===== config.mk =====
export PLATFORM = ihp-sg13g2
export DESIGN_NAME = synapse_flat
export DESIGN_NICKNAME = d
export VERILOG_FILES = /design/src/rtl/synapse_if.sv /design/src/rtl/synapse.sv /design/src/flat_wrapper.sv
export SDC_FILE = /design/constraint.sdc
export NUM_CORES = 1
export LEC_CHECK = 0
export BUFFER_PORTS_ARGS = -buffer_cell sg13g2_buf_2
export CAP_MARGIN = 15
export CORE_MARGIN = 24
export CORE_UTILIZATION = 60
export DETAILED_ROUTE_END_ITERATION = 8
export PLACE_DENSITY = 0.77
export SETUP_SLACK_MARGIN = 0.2
export SLEW_MARGIN = 20
export SYNTH_ARGS = -nofsm -noshare
export SYNTH_HDL_FRONTEND = slang
export SYNTH_SLANG_ARGS = --single-unit
export TNS_END_PERCENT = 20

===== constraint.sdc =====
create_clock -name clk -period 12.7 [get_ports clk]
set_clock_uncertainty 0.2 [all_clocks]
set_input_delay 0 -clock clk [delete_from_list [all_inputs] [get_ports clk]]
set_output_delay 0 -clock clk [all_outputs]
set_load 0.01 [all_outputs]

===== src/rtl/synapse_if.sv =====
// Handshake bundle between a synapse and its neighbours: the input activation
// stream, the weighted-argument stream and the feedback-error stream.
interface synapse_if;
    logic        inp_stb;
    logic [7:0]  inp_dat;
    logic        inp_rdy;
    logic        arg_stb;
    logic [15:0] arg_dat;
    logic        arg_rdy;
    logic        fbk_stb;
    logic [15:0] fbk_dat;
    logic        fbk_rdy;

    modport master (
        output inp_stb, inp_dat, arg_rdy, fbk_stb, fbk_dat,
        input  inp_rdy, arg_stb, arg_dat, fbk_rdy
    );

    modport slave (
        input  inp_stb, inp_dat, arg_rdy, fbk_stb, fbk_dat,
        output inp_rdy, arg_stb, arg_dat, fbk_rdy
    );
endinterface


===== src/rtl/synapse.sv =====
// Single-input weighted synapse: emits wgt*x as a Q8.8 argument and, when
// training, applies a saturating gradient step from the returned error.
module synapse #(
    parameter logic signed [15:0] INIT = 16'sh0100,
    parameter int unsigned        RATE = 4
) (
    input  logic        clk,
    input  logic        rst,
    input  logic        en,
    synapse_if.slave    bus,
    output logic [15:0] wgt
);
    typedef enum logic [1:0] {
        S_INP = 2'd0,
        S_ARG = 2'd1,
        S_FBK = 2'd2,
        S_UPD = 2'd3
    } state_t;

    state_t             state_q, state_d;
    logic [7:0]         x_q, x_d;
    logic [15:0]        e_q, e_d;
    logic               arg_stb_q, arg_stb_d;
    logic [15:0]        arg_dat_q, arg_dat_d;
    logic signed [15:0] wgt_q, wgt_d;

    logic signed [24:0] prod_s;
    logic signed [24:0] grad_s;
    logic signed [24:0] step_s;
    logic signed [25:0] sum_s;

    function automatic logic signed [15:0] sat16(input logic signed [25:0] v);
        logic signed [15:0] r;
        if (v > 26'sd32767) begin
            r = 16'sh7FFF;
        end else if (v < -26'sd32768) begin
            r = 16'sh8000;
        end else begin
            r = v[15:0];
        end
        return r;
    endfunction

    // Datapath: weighted argument and the saturated next weight.
    always_comb begin
        prod_s = $signed({{9{wgt_q[15]}}, wgt_q}) * $signed({17'd0, x_q});
        grad_s = $signed({{9{e_q[15]}}, e_q}) * $signed({17'd0, x_q});
        step_s = grad_s >>> (8 + RATE);
        sum_s  = $signed({step_s[24], step_s}) + $signed({{10{wgt_q[15]}}, wgt_q});
    end

    // Next-state logic; data registers only move in the state that owns them.
    always_comb begin
        state_d   = state_q;
        x_d       = x_q;
        e_d       = e_q;
        arg_stb_d = arg_stb_q;
        arg_dat_d = arg_dat_q;
        wgt_d     = wgt_q;
        case (state_q)
            S_INP: begin
                if (bus.inp_stb) begin
                    x_d     = bus.inp_dat;
                    state_d = S_ARG;
                end else begin
                    state_d = S_INP;
                end
            end
            S_ARG: begin
                if (!arg_stb_q) begin
                    arg_stb_d = 1'b1;
                    arg_dat_d = prod_s[23:8];
                end else if (bus.arg_rdy) begin
                    arg_stb_d = 1'b0;
                    state_d   = en ? S_FBK : S_INP;
                end else begin
                    arg_stb_d = 1'b1;
                end
            end
            S_FBK: begin
                if (bus.fbk_stb) begin
                    e_d     = bus.fbk_dat;
                    state_d = S_UPD;
                end else begin
                    state_d = S_FBK;
                end
            end
            S_UPD: begin
                wgt_d   = sat16(sum_s);
                state_d = S_INP;
            end
            default: begin
                state_d   = S_INP;
                arg_stb_d = 1'b0;
            end
        endcase
    end

    // State and data registers with synchronous reset.
    always_ff @(posedge clk) begin
        if (rst) begin
            state_q   <= S_INP;
            x_q       <= 8'd0;
            e_q       <= 16'd0;
            arg_stb_q <= 1'b0;
            arg_dat_q <= 16'd0;
            wgt_q     <= INIT;
        end else begin
            state_q   <= state_d;
            x_q       <= x_d;
            e_q       <= e_d;
            arg_stb_q <= arg_stb_d;
            arg_dat_q <= arg_dat_d;
            wgt_q     <= wgt_d;
        end
    end

    assign bus.inp_rdy = (state_q == S_INP);
    assign bus.fbk_rdy = (state_q == S_FBK);
    assign bus.arg_stb = arg_stb_q;
    assign bus.arg_dat = arg_dat_q;
    assign wgt         = wgt_q;
endmodule

===== src/flat_wrapper.sv =====
// flat-port wrapper written by rule: the top's interface ports become plain ports
module synapse_flat 
#(
    parameter logic signed [15:0] INIT = 16'sh0100,
    parameter int unsigned        RATE = 4
)
  (clk, rst, en, wgt, bus_inp_stb, bus_inp_dat, bus_arg_rdy, bus_fbk_stb, bus_fbk_dat, bus_inp_rdy, bus_arg_stb, bus_arg_dat, bus_fbk_rdy);
  synapse_if bus_i ();
  input  logic clk;
  input  logic rst;
  input  logic en;
  output logic [15:0] wgt;
  input wire logic [$bits(bus_i.inp_stb)-1:0] bus_inp_stb;
  input wire logic [$bits(bus_i.inp_dat)-1:0] bus_inp_dat;
  input wire logic [$bits(bus_i.arg_rdy)-1:0] bus_arg_rdy;
  input wire logic [$bits(bus_i.fbk_stb)-1:0] bus_fbk_stb;
  input wire logic [$bits(bus_i.fbk_dat)-1:0] bus_fbk_dat;
  output wire logic [$bits(bus_i.inp_rdy)-1:0] bus_inp_rdy;
  output wire logic [$bits(bus_i.arg_stb)-1:0] bus_arg_stb;
  output wire logic [$bits(bus_i.arg_dat)-1:0] bus_arg_dat;
  output wire logic [$bits(bus_i.fbk_rdy)-1:0] bus_fbk_rdy;
  assign bus_i.inp_stb = bus_inp_stb;
  assign bus_i.inp_dat = bus_inp_dat;
  assign bus_i.arg_rdy = bus_arg_rdy;
  assign bus_i.fbk_stb = bus_fbk_stb;
  assign bus_i.fbk_dat = bus_fbk_dat;
  assign bus_inp_rdy = bus_i.inp_rdy;
  assign bus_arg_stb = bus_i.arg_stb;
  assign bus_arg_dat = bus_i.arg_dat;
  assign bus_fbk_rdy = bus_i.fbk_rdy;
  synapse #(.INIT(INIT), .RATE(RATE)) u_core (.clk(clk), .rst(rst), .en(en), .bus(bus_i), .wgt(wgt));
endmodule

Word-level counts from Yosys, hierarchy flattened
Cells that the tools add are included.
Cells by class
  $add $sub $neg: 1
  reduce and logical (&&, ||, !) cells: 5
  multiplexer cells: 10
  eq/ne operators: 5
  $lt $le $gt $ge: 2
  bitwise logic cells: 1
  multipliers: 2
Operator list (number)
  2-to-1 mux 16 bit: 2
  greater-than comparator 26 x 16 -> 1 bit, second input constant: 1
  < comparator 26 x 16 -> 1 bit, second input constant: 1
  multiplier 16 x 9 -> 25 bit: 1
  multiplier 16 x 9 -> 24 bit: 1
  adder 13 x 16 -> 17 bit: 1
  one-hot mux 2 bit (4 select lines): 1
  AND reduction 2 bit: 4
  2-to-1 mux 2 bit: 3
  equality test 2 bit, second input constant: 2
  2-to-1 mux 1 bit: 4
  equality test 2 x 1 -> 1 bit, second input constant: 1
  zero test 2 bit: 1
  inequality test 2 x 1 -> 1 bit, second input constant: 1
  inequality test 2 bit, second input constant: 1
  NOT 1 bit: 1
Storage, ports and cells
  output and inout port bits: 35
  word-level logic and storage cells: 32
  bits of input ports: 30
  bits in registers: 59

Logic depth before layout (Yosys ltp)
Gate-level depths: netlist of the first run.
  depth in word-level cells: 5
  gate-level depth with buffers: 40
  depth with buffers taken out: 28

Least setup slack after synthesis of the first run
OpenSTA, ideal clock, no wires.
  kind: reg2reg
  start point: reg u_core.x_q[5]
  end point: reg u_core.wgt_q[9], in the netlist u_core.wgt[9]
  data required time: 12.376 ns
  library setup time: 0.124 ns
  cell stages (with the launch flop): 35
  setup slack: 8.318 ns
  buffers on the path: 7
  arrival time: 4.058 ns
  period minus slack after synthesis: 4.382 ns
  path through: dfrbpq_1 -> buf_8 -> buf_16 -> buf_8 -> nand2_1 -> xor2_1 -> xnor2_1 -> xor2_1 -> xor2_1 -> mux2_1 -> nor3_2 -> or3_1 -> nand3_1 -> a221oi_1 -> buf_2 -> nand2_1 -> a221oi_1 -> xor2_1 -> a221oi_1 -> or4_1 -> a22oi_1 -> o21ai_1 -> a21oi_1 -> nor2_2 -> a21o_1 -> nand3_1 -> and2_2 -> a21o_1 -> buf_4 -> nand3_1 -> buf_4 -> buf_8 -> a21o_1 -> a221oi_1 -> nor2_1
Between the ends
  word-level cells in the longest chain between the ends: 5
  elaborated cells between the ends (all ways): 6
  classes of those cells: add/sub (1); mul (1); order compare (2); mux (2)
Ends and longest elaborated chain
  start, declared: RTL line synapse.sv:21  | logic [7:0] x_q, x_d;
  start signal, assigned: RTL line synapse.sv:103  | x_q <= 8'd0;
  start signal, assigned: RTL line synapse.sv:110  | x_q <= x_d;
  multiplier 16 x 9 -> 25 bit *: RTL line synapse.sv:47  | grad_s = $signed({{9{e_q[15]}}, e_q}) * $signed({17'd0, x_q});
  adder 13 x 16 -> 17 bit *: RTL line synapse.sv:49  | sum_s = $signed({step_s[24], step_s}) + $signed({{10{wgt_q[15]}}, wgt_q});
  < comparator 26 x 16 -> 1 bit: RTL line synapse.sv:36  | end else if (v < -26'sd32768) begin
  2-to-1 mux 16 bit: RTL line synapse.sv:36
  2-to-1 mux 16 bit *: RTL line synapse.sv:34  | if (v > 26'sd32767) begin
  end signal, assigned: RTL line synapse.sv:114  | wgt_q <= wgt_d;
  end, declared: RTL line synapse.sv:25  | logic signed [15:0] wgt_q, wgt_d;
Mark *: on every way between the ends. The rest lies on a longest branch, timed or not.
A chain may end at the register's enable or synchronous reset.

Worst setup path in the final report of the first run
  start point: reg u_core.x_q[5]
  end point: reg u_core.wgt_q[1], in the netlist u_core.wgt[1]
The elaborated chain is that of the path after synthesis.

==> summary.md, run 1 <==
| Metric | Value |
|---|---|
| Status | `finished with violations` |
| Failing checks | `fanout limit` |
| Total negative slack | `0 ps` |
| Final ANT Viol Nets | `0` |
| First-pass GRT wire length | `approximately 100000 um` |
| RePlAce Congestion | `roughly 0.5` |
| Worst path max stage delay | `390 ps` |
| Reg power frac | `0.414` |
| Worst path bufs/invs | `6` |
| Vias per inst | `about 6.6` |
| Initial antenna violation count | `0` |
| Final wirelength | `approximately 61000 um` |
| Internal power | `between 400 and 500 uW` |
| Grt total ovfl | `0` |
| Resized cells post-CTS | `0` |
| Slew margin rel. | `0.7960` |
| P per Cell Area | `~22 mW/mm^2` |
| Hold Path Class | `input pin to register` |
| 1st-pass router iterations | `5` |
| VDD IR max | `between 1500 and 2000 uV` |
| Core area | `0.04552 sq mm` |
| Post-CTS Setup Inserts | `0` |
| Share of the core filled with cells | `0.6287` |
| Crit path time final | `between 5000 and 6000 ps` |
| Critical Path AT | `slightly below 6000 ps` |
| Crit path required time | `~13000 ps` |
| RSZ-0062 raised after global routing | `false` |
| Final slew viol count | `0` |
| Sequential share of the synthesized area | `0.1040` |
| Clock power frac | `0.429` |
| Leak | `between 1000 and 1500 nW` |
| H-tree levels | `4` |
| CTS clk-pin slew, worst paths | `30 ps` |
| P&R area growth vs syn | `2.957%` |
| Mapped cell area | `roughly 0.028 sq mm` |
| Die footprint | `just under 0.07 sq mm` |
| Die H | `about 260 um` |
| Gate Count Post-Synth | `roughly 2500` |
| Critical path peak fanout | `8` |
| Switching pwr | `146.4 uW` |
| Post-synth cell types | `40` |
| Initial Utilization | `0.6107` |
| Post-synthesis area per instance | `around 11 sq um` |
| MaxCap Viol Count | `0` |
| Max-fanout violation count | `1` |
| Buffers on Ports | `between 60 and 70` |
| # rows | `56` |
| Tapcells | `0` |
| Pin count of the biggest net entering global routing | `17` |
| Design area | `roughly 0.029 sq mm` |
| Max Fclk | `around 170 MHz` |
| Clk root buf | `buf_8` |
| YS warnings | `1` |
| CP top delay family | `compound AO/OA/AOI/OAI gates` |
| Clock buffer count from CTS | `17` |
| Initial DRC count | `between 1000 and 1500` |
| Post-route setup slack | `between 6000 and 7000 ps` |
| Final net count | `around 2700` |
| Drt drc | `0` |
| Wire length per cell | `around 23 um` |
| CP Class | `register to register` |
| CP most frequent cell | `buf_1` |
| Sw Ratio | `0.2315` |
| Setup crit start kind | `register` |
| Die Width | `roughly 260 um` |
| CTS max path bufs | `2` |
| Via count | `~17000` |
| Worst-Margin Slew | `511.4 ps` |
| CP max-delay cell | `a221oi_1` |
| Logic pwr share | `0.157` |
| Area after DPL | `between 0.02 and 0.03 sq mm` |
| Top Ports | `65` |
| Endpoints failing hold | `0` |
| Global-route usage over all layers | `0.1128` |
| Flops & latches, synth | `59` |
| Worst skew pair latency | `approximately 310 ps` |
| Hold-fix buffers, CTS | `47` |
| Final setup viols | `0` |
| Final HPWL DP | `48490 um` |
| CTS tree | `built` |
| Number of global-route vias before repair | `roughly 16000` |
| Final period util | `0.4623` |
| Share of post-route cells with drive strength above 1 | `0.04208` |
| Crit end category | `register` |
| Antenna Diode Count | `0` |
| Clock Sinks | `59` |
| DP Worst Slack | `about 7000 ps` |
## metal layers
| layer | part of all wire | GRT usage | wire length, um | vias up |
|---|---|---|---|---|
| Metal2 | 0.52 | 0.3025 | 31690 | 7832 |
| Metal5 | 0.00066 | 0 | 40 | - |
| Metal1 | - | - | - | 8592 |
| Metal4 | 0.095 | 0.01218 | 5721 | 9 |
| Metal3 | 0.38 | 0.1537 | 23080 | 889 |
## layout make-up
cell class | instances | area, sq um
multi-input combinational | 2133 | 21490
fill | 2583 | 16900
sequential | 59 | 2890
timing repair buffer | 277 | 2553
clock buffer | 17 | 749.3
inverter | 88 | 480.8
tie | 59 | 428.2
clock inverter | 5 | 27.22
## kinds of logic (layout without fill, tap and decap cells)
family                 after synthesis  count (layout)  synth area share
XOR/XNOR                           384             384            0.2005
AND/OR/NAND/NOR                   1092            1092            0.3268
buffers and inverters              352             387            0.1227
AO/OA/AOI/OAI                      626             626            0.2255
multiplexers                        31              31           0.02024
other                                1              59         0.0002611
flip-flops                          59              59            0.1040
## tightest hold or removal path: stages
cell,delay (ps)
dlygate4sd3_1,340
buf_2,120
a21oi_1,40
## layout by cell type (no fill, tap or decap), types with 2 or more instances in the layout
master	Yosys	layout
buf_2	44	64
a21o_2	2	2
a22oi_1	75	75
or4_1	4	4
a21o_1	52	52
inv_1	87	92
a221oi_1	34	34
nand2_2	6	6
nand3b_1	18	18
buf_1	157	166
nor2_1	183	183
mux2_1	31	31
tiehi	1	59
xnor2_1	271	271
a21oi_2	13	13
nand3_1	54	54
nor4_2	2	2
nor3_2	3	3
dfrbpq_1	59	59
or3_1	10	10
nor2b_1	47	47
o21ai_1	253	253
buf_16	6	16
and2_1	62	62
nand4_1	45	45
and3_1	7	7
or2_1	51	51
nor4_1	11	11
nor3_1	54	54
nand2_1	456	456
a21oi_1	197	197
nand2b_1	72	72
and4_1	4	4
dlygate4sd3_1	0	47
xor2_1	113	113
## power by group through the flow
| stage | sequential, mW | combinational [mW] | clock (mW) |
|---|---|---|---|
| finish | 0.262 | 0.0993 | 0.271 |
| global route | 0.262 | 0.109 | 0.282 |
| CTS | 0.262 | 0.0974 | 0.274 |
| detailed placement | 0.264 | 0.0880 | 0 |
| global placement | 0.264 | 0.0856 | 0 |
| floorplan | 0.262 | 0.0735 | 0 |
## final timing paths
| kind | to | slack [ps] | from | cells past startpoint |
|---|---|---|---|---|
| hold / removal | u_core.wgt[11] | 40 | rst | 3 |
| setup reg to reg | u_core.wgt[1] | 6830 | u_core.x_q[5] | 33 |
| hold reg to reg | u_core.bus.arg_dat[7] | 90 | u_core.bus.arg_dat[7] | 2 |
| setup / recovery | u_core.wgt[1] | 6830 | u_core.x_q[5] | 33 |
## registers in the layout, indices dropped and copies added, names as in the netlist
| signal | count |
|---|---|
| u_core.bus.arg_stb | 1 |
| u_core.x_q | 8 |
| u_core.e_q | 16 |
| u_core.wgt | 16 |
| u_core.bus.arg_dat | 16 |
| u_core.state_q | 2 |
## metrics by stage
step	std cells	hold WS (ps)	power, mW
final	2638	39.18	0.6326
after detailed placement	2569	-23.83	0.3521
after global placement	2569	-28.37	0.3494
after global routing	2638	9.958	0.6531
after CTS	2638	2.430	0.6332
after floorplan	2603	-94.24	0.3357
## cells in the mapped netlist (all sizes together)
cell    instances  area (sq um)
nand2b         72         653.2
nor4           13         163.3
a22oi          75         813.6
xor2          113          1640
and2           63         573.4
dfrbpq         59          2890
nor3           57         538.9
inv            88         480.8
nand3          54         489.9
xnor2         271          3934
nor2b          47         426.4
and4            4         58.06
nand4          45         489.9
or2            52         473.6
mux2           31         562.5
a221oi         34         493.5
or3            10         127.0
nand3b         18         228.6
buf           264          2928
tiehi           1         7.258
o21ai         253          2295
a21oi         210          1976
nand2         462          3375
and3            7         88.91
a21o           54         689.5
nor2          184          1339
or4             4         58.06
Power figures use the tool's default switching activity.
==> inputs of run 2 (changes only) <==
Clock period 12.7 ns to 5.7 ns, I/O delays scaled along.
==> summary.md, run 2 (synthesis results as in run 1) <==
| Metric | Value |
|---|---|
| Global-route usage over all layers | `0.1141` |
| Final slew viol count | `0` |
| Most frequent cells in the layout | `nand2_1, xnor2_1, o21ai_1` |
| Sw Ratio | `0.2341` |
| 1st-pass router iterations | `5` |
| Failing checks | `fanout limit` |
| Final period util | `0.9289` |
| Status | `finished with violations` |
| VDD IR max | `approximately 7700 uV` |
| Final ANT Viol Nets | `0` |
| Area after DPL | `approximately 0.027 sq mm` |
| Max-fanout violation count | `1` |
| Initial DRC count | `roughly 1300` |
| Metal3 wire length | `23500 um` |
| Metal2 wire length | `32460 um` |
| Clock power frac | `0.430` |
| CP max-delay cell | `dfrbpq_1` |
| Grt total ovfl | `0` |
| H-tree levels | `4` |
| Max Fclk | `around 190 MHz` |
| # rows | `56` |
| Final net count | `~2700` |
| Die Width | `~260 um` |
| CTS tree | `built` |
| Crit path time final | `5295 ps` |
| Reg power frac | `0.413` |
| Slew margin rel. | `0.8014` |
| Crit path required time | `approximately 5700 ps` |
| Final setup viols | `0` |
| Total negative slack | `0 ps` |
| Initial antenna violation count | `0` |
| WL Metal4 | `about 6100 um` |
| Hold slack | `33.14 ps` |
| Drt drc | `0` |
| Die H | `about 260 um` |
| Hold Crit Start | `bus_inp_stb` |
| Setup crit start kind | `register` |
| RR Startpoint | `u_core.x_q[4]` |
| Switching pwr | `~330 uW` |
| Critical path peak fanout | `8` |
| Worst skew pair latency | `roughly 300 ps` |
| Vias per inst | `between 6 and 7` |
| Initial Utilization | `0.6107` |
| Final wirelength | `between 60000 and 70000 um` |
| Share of post-route cells with drive strength above 1 | `0.05637` |
| Fill cell count | `approximately 2500` |
| Internal power | `about 1.1 mW` |
| CP Class | `register to register` |
| Wire length per cell | `22.89 um` |
| Worst path bufs/invs | `7` |
| First-pass GRT wire length | `around 100000 um` |
| Via count | `~18000` |
| Buffers on Ports | `64` |
| Crit path launch | `u_core.x_q[4]` |
| CP top delay family | `compound AO/OA/AOI/OAI gates` |
| Core area | `between 0.04 and 0.05 sq mm` |
| P per Cell Area | `48.34 mW/mm^2` |
| RePlAce Congestion | `approximately 0.5` |
| CTS max path bufs | `2` |
| MaxCap Viol Count | `0` |
| Top Ports | `65` |
| Crit end category | `register` |
| Clock Sinks | `59` |
| CTS clk-pin slew, worst paths | `30 ps` |
| Number of global-route vias before repair | `between 15000 and 20000` |
| Antenna Diode Count | `0` |
| Clk root buf | `buf_8` |
| Worst path max stage delay | `between 200 and 300 ps` |
| Worst-Margin Slew | `between 400 and 500 ps` |
| Design area | `0.02929 sq mm` |
| Final HPWL DP | `between 40000 and 50000 um` |
| Clock buffer count from CTS | `17` |
| Hold Path Class | `input pin to register` |
| Most common cell after layout, fill and taps aside | `nand2_1` |
| P&R area growth vs syn | `5.359%` |
| RSZ-0062 raised after global routing | `true` |
| Leak | `~1100 nW` |
| Pin count of the biggest net entering global routing | `17` |
| Tapcells | `0` |
| Endpoints failing hold | `0` |
| Critical Path AT | `roughly 5300 ps` |
| Logic pwr share | `0.158` |
| Die footprint | `around 0.069 sq mm` |
-- run 2: changes by cell type in the layout (fill, tap and decap cells not counted) --
cell      delta
nor3_1       -3
nor4_2       +1
dfrbpq_1     -1
a21oi_1      -1
dfrbpq_2     +1
buf_4        +2
buf_1       +40
a21oi_2      +1
nor4_1       -1
nor3_2       +3
buf_2       +34
-- run 2: path summary, 6_finish.rpt --
path	to	slack (ps)	depth (start not counted)
worst max-delay path	u_core.wgt[0]	410	34
worst min-delay path	u_core.x_q[4]	30	4
worst max register to register	u_core.wgt[0]	410	34
worst min register to register	u_core.bus.arg_dat[7]	90	2
-- run 2: final cells by class --
class / count / area, sq um / area share
inverters: 88 / 480.8 / 0.01642
tie cells: 59 / 428.2 / 0.01462
multi-input cells: 2133 / 21530 / 0.7351
clock buffers: 17 / 749.3 / 0.02559
repair buffers: 353 / 3181 / 0.1086
clock inverters: 5 / 27.22 / 0.0009293
flip-flops and latches: 59 / 2892 / 0.09875
-- run 2: worst register-to-register path: cells and delay by family, from the launching register on --
kind | cells | stage delay [ps]
compound gates | 10 | 1460
buf+inv | 7 | 980
mux | 2 | 290
flops | 1 | 270
simple gates | 11 | 1350
xor+xnor | 4 | 630
-- run 2: timing repair --
action                                  4_1_cts  5_1_grt
endpoints found under the hold margin        42        0
hold buffers                                 47        0
pin swaps                                     1       37
setup buffers                                 2       66
endpoints found under the setup margin        6       20
gates resized for setup                       0       21
-- run 2: routing by layer --
metal | vias to the layer above | share of wire | GRT usage
Metal5 | - | 0.00037 | 0
Metal4 | 10 | 0.099 | 0.01031
Metal3 | 953 | 0.38 | 0.1543
Metal2 | 7881 | 0.52 | 0.3097
Metal1 | 8742 | - | -
-- run 2: stage by stage --
step / worst slack, ps / instances / utilization / power (mW)
after floorplan: 1318 / 2603 / - / 0.7475
after global placement: 499.9 / 2577 / 0.5963 / 0.7796
after detailed placement: 205.2 / 2577 / 0.5963 / 0.7846
after CTS: 266.0 / 2648 / 0.6305 / 1.415
after global routing: 45.78 / 2714 / 0.6434 / 1.462
final: 405.4 / 2714 / 0.6434 / 1.416
-- run 2: power by group through the flow --
| stage | logic (mW) | registers (mW) | clock network [mW] |
|---|---|---|---|
| after floorplan | 0.163 | 0.584 | 0 |
| after global placement | 0.192 | 0.588 | 0 |
| after detailed placement | 0.196 | 0.588 | 0 |
| after CTS | 0.216 | 0.583 | 0.615 |
| after global routing | 0.245 | 0.585 | 0.632 |
| final | 0.223 | 0.584 | 0.608 |
==> inputs of run 3 (changes only) <==
Settings changed: PLACE_DENSITY 0.77 to not set, PLACE_DENSITY_LB_ADDON set to 0.2.
==> summary.md, run 3 (synthesis results as in run 1) <==
| Metric | Value |
|---|---|
| Status | `finished with violations` |
| Failing checks | `fanout limit` |
| Final ANT Viol Nets | `0` |
| Final net count | `approximately 2700` |
| Final slew viol count | `0` |
| Pin count of the biggest net entering global routing | `17` |
| Most common cell after layout, fill and taps aside | `nand2_1` |
| CP max-delay cell | `xor2_1` |
| H-tree levels | `4` |
| CTS clk-pin slew, worst paths | `approximately 30 ps` |
| CTS tree | `built` |
| Worst skew pair latency | `310 ps` |
| Number of global-route vias before repair | `around 16000` |
| First-pass GRT wire length | `97210 um` |
| Tapcells | `0` |
| R2R setup slack | `550 ps` |
| Worst reg2reg path endpoint | `u_core.wgt[5]` |
| Buffers on Ports | `64` |
| RePlAce Congestion | `between 0.4 and 0.5` |
| Final wirelength | `slightly above 60000 um` |
| Global-route usage over all layers | `0.1132` |
| Core area | `between 0.04 and 0.05 sq mm` |
| Critical path peak fanout | `8` |
| Crit path launch | `u_core.x_q[5]` |
| Crit end category | `register` |
| 1st-pass router iterations | `5` |
| Fill cell count | `2595` |
| P per Cell Area | `roughly 48 mW/mm^2` |
| Die H | `263.2 um` |
| Max-fanout violation count | `1` |
| Multi-input logic area | `between 0.02 and 0.025 sq mm` |
| # rows | `56` |
| Hold Path Class | `input pin to register` |
| Antenna Diode Count | `0` |
| Die footprint | `roughly 0.07 sq mm` |
| Slew margin rel. | `0.8069` |
| Setup crit start kind | `register` |
| Sequential cell area | `around 0.0029 sq mm` |
| RSZ-0062 raised after global routing | `true` |
| Initial DRC count | `1205` |
| CP most frequent cell | `buf_1` |
| DP Worst Slack | `between 300 and 400 ps` |
| Endpoints failing hold | `0` |
| VDD IR max | `4254 uV` |
| Worst r2r path cells | `33` |
| Crit path required time | `5670 ps` |
| Clk root buf | `buf_8` |
| Leak | `about 1100 nW` |
| Pwr Total | `~1.4 mW` |
| Worst-Margin Slew | `~480 ps` |
| Post-route setup slack | `about 550 ps` |
| Clock Sinks | `59` |
| Drt drc | `0` |
| Die Width | `between 200 and 300 um` |
| Wire length per cell | `22.65 um` |
| Final HPWL DP | `between 40000 and 50000 um` |
| Placed Cells | `about 2600` |
| CP Class | `register to register` |
| Initial antenna violation count | `0` |
| Grt total ovfl | `0` |
| Top Ports | `65` |
| Critical path destination | `u_core.wgt[5]` |
| P&R area growth vs syn | `4.941%` |
| Final setup viols | `0` |
| Clock buffer count from CTS | `17` |
| Total negative slack | `0 ps` |
| RR Startpoint | `u_core.x_q[5]` |
| Share of post-route cells with drive strength above 1 | `0.05178` |
| Critical Path AT | `about 5100 ps` |
| MaxCap Viol Count | `0` |
| Final period util | `0.9042` |
| Vias per inst | `6.403` |
| Crit path time final | `around 5000 ps` |
| Most frequent cells in the layout | `nand2_1, xnor2_1, o21ai_1` |
| Worst path max stage delay | `290 ps` |
| Via count | `17314` |
| Fin cells | `approximately 2700` |
| Hold slack | `60.26 ps` |
| CTS max path bufs | `2` |
| Initial Utilization | `0.6107` |
| Max Fclk | `between 150 and 200 MHz` |
run 3: cell types whose count changed in the layout (fill, tap and decap cells not counted):
cell	delta
buf_1	+3
nor3_1	+1
nor3_2	-1
buf_2	-11
buf_4	-1
dlygate4sd3_1	-1
run 3: final cells by class:
cell class	instances	area share
multi-input cells	2133	0.7378
repair buffers	343	0.1053
flip-flops and latches	59	0.09915
clock buffers	17	0.02569
inverters	88	0.01648
tie cells	59	0.01468
clock inverters	5	0.0009330
run 3: where the power goes:
group / switching (mW) / internal, mW
clock: 0.185 / 0.423
sequential: 0.0101 / 0.575
combinational: 0.134 / 0.0839
total: 0.330 / 1.08
run 3: worst min path at each step:
stage / start / end / slack, ps / cells past startpoint
after CTS: bus_fbk_dat[10] / u_core.e_q[10] / 40 / 4
after detailed placement: rst / u_core.bus.arg_dat[7] / -40 / 2
final: bus_fbk_dat[10] / u_core.e_q[10] / 60 / 4
after floorplan: bus_fbk_dat[0] / u_core.e_q[0] / -90 / 2
after global routing: bus_fbk_dat[9] / u_core.e_q[9] / 60 / 4
after global placement: rst / u_core.bus.arg_dat[7] / -50 / 2
run 3: critical path: cells and delay by family, from the launching register on:
kind                      cells  cell delay (ps)
and+or+nand+nor              12             1410
xor gates and xnor gates      4              810
AOI/OAI and AO/OA             9             1190
DFF                           1              250
buffers and inverters         6              820
muxes                         2              350
run 3: what timing repair did:
| item | CTS | global route |
|---|---|---|
| hold buffers | 46 | 0 |
| hold endpoints to repair | 45 | 0 |
| gates resized for setup | 0 | 9 |
| endpoints found under the setup margin | 0 | 18 |
| setup buffers | 0 | 55 |
run 3: routing by layer:
layer   vias to the layer above  wire length [um]  track usage
Metal1                     8724                 -            -
Metal2                     7767             32500       0.3081
Metal3                      811             23680       0.1579
Metal4                       12              4997     0.003437
Metal5                        -                67            0
run 3: metrics by stage:
stage                     utilization  cell area (sq um)
after floorplan                     -              28220
after global placement         0.5969              27170
after detailed placement       0.5969              27170
after CTS                      0.6305              28700
after global routing           0.6408              29170
final                          0.6408              29170
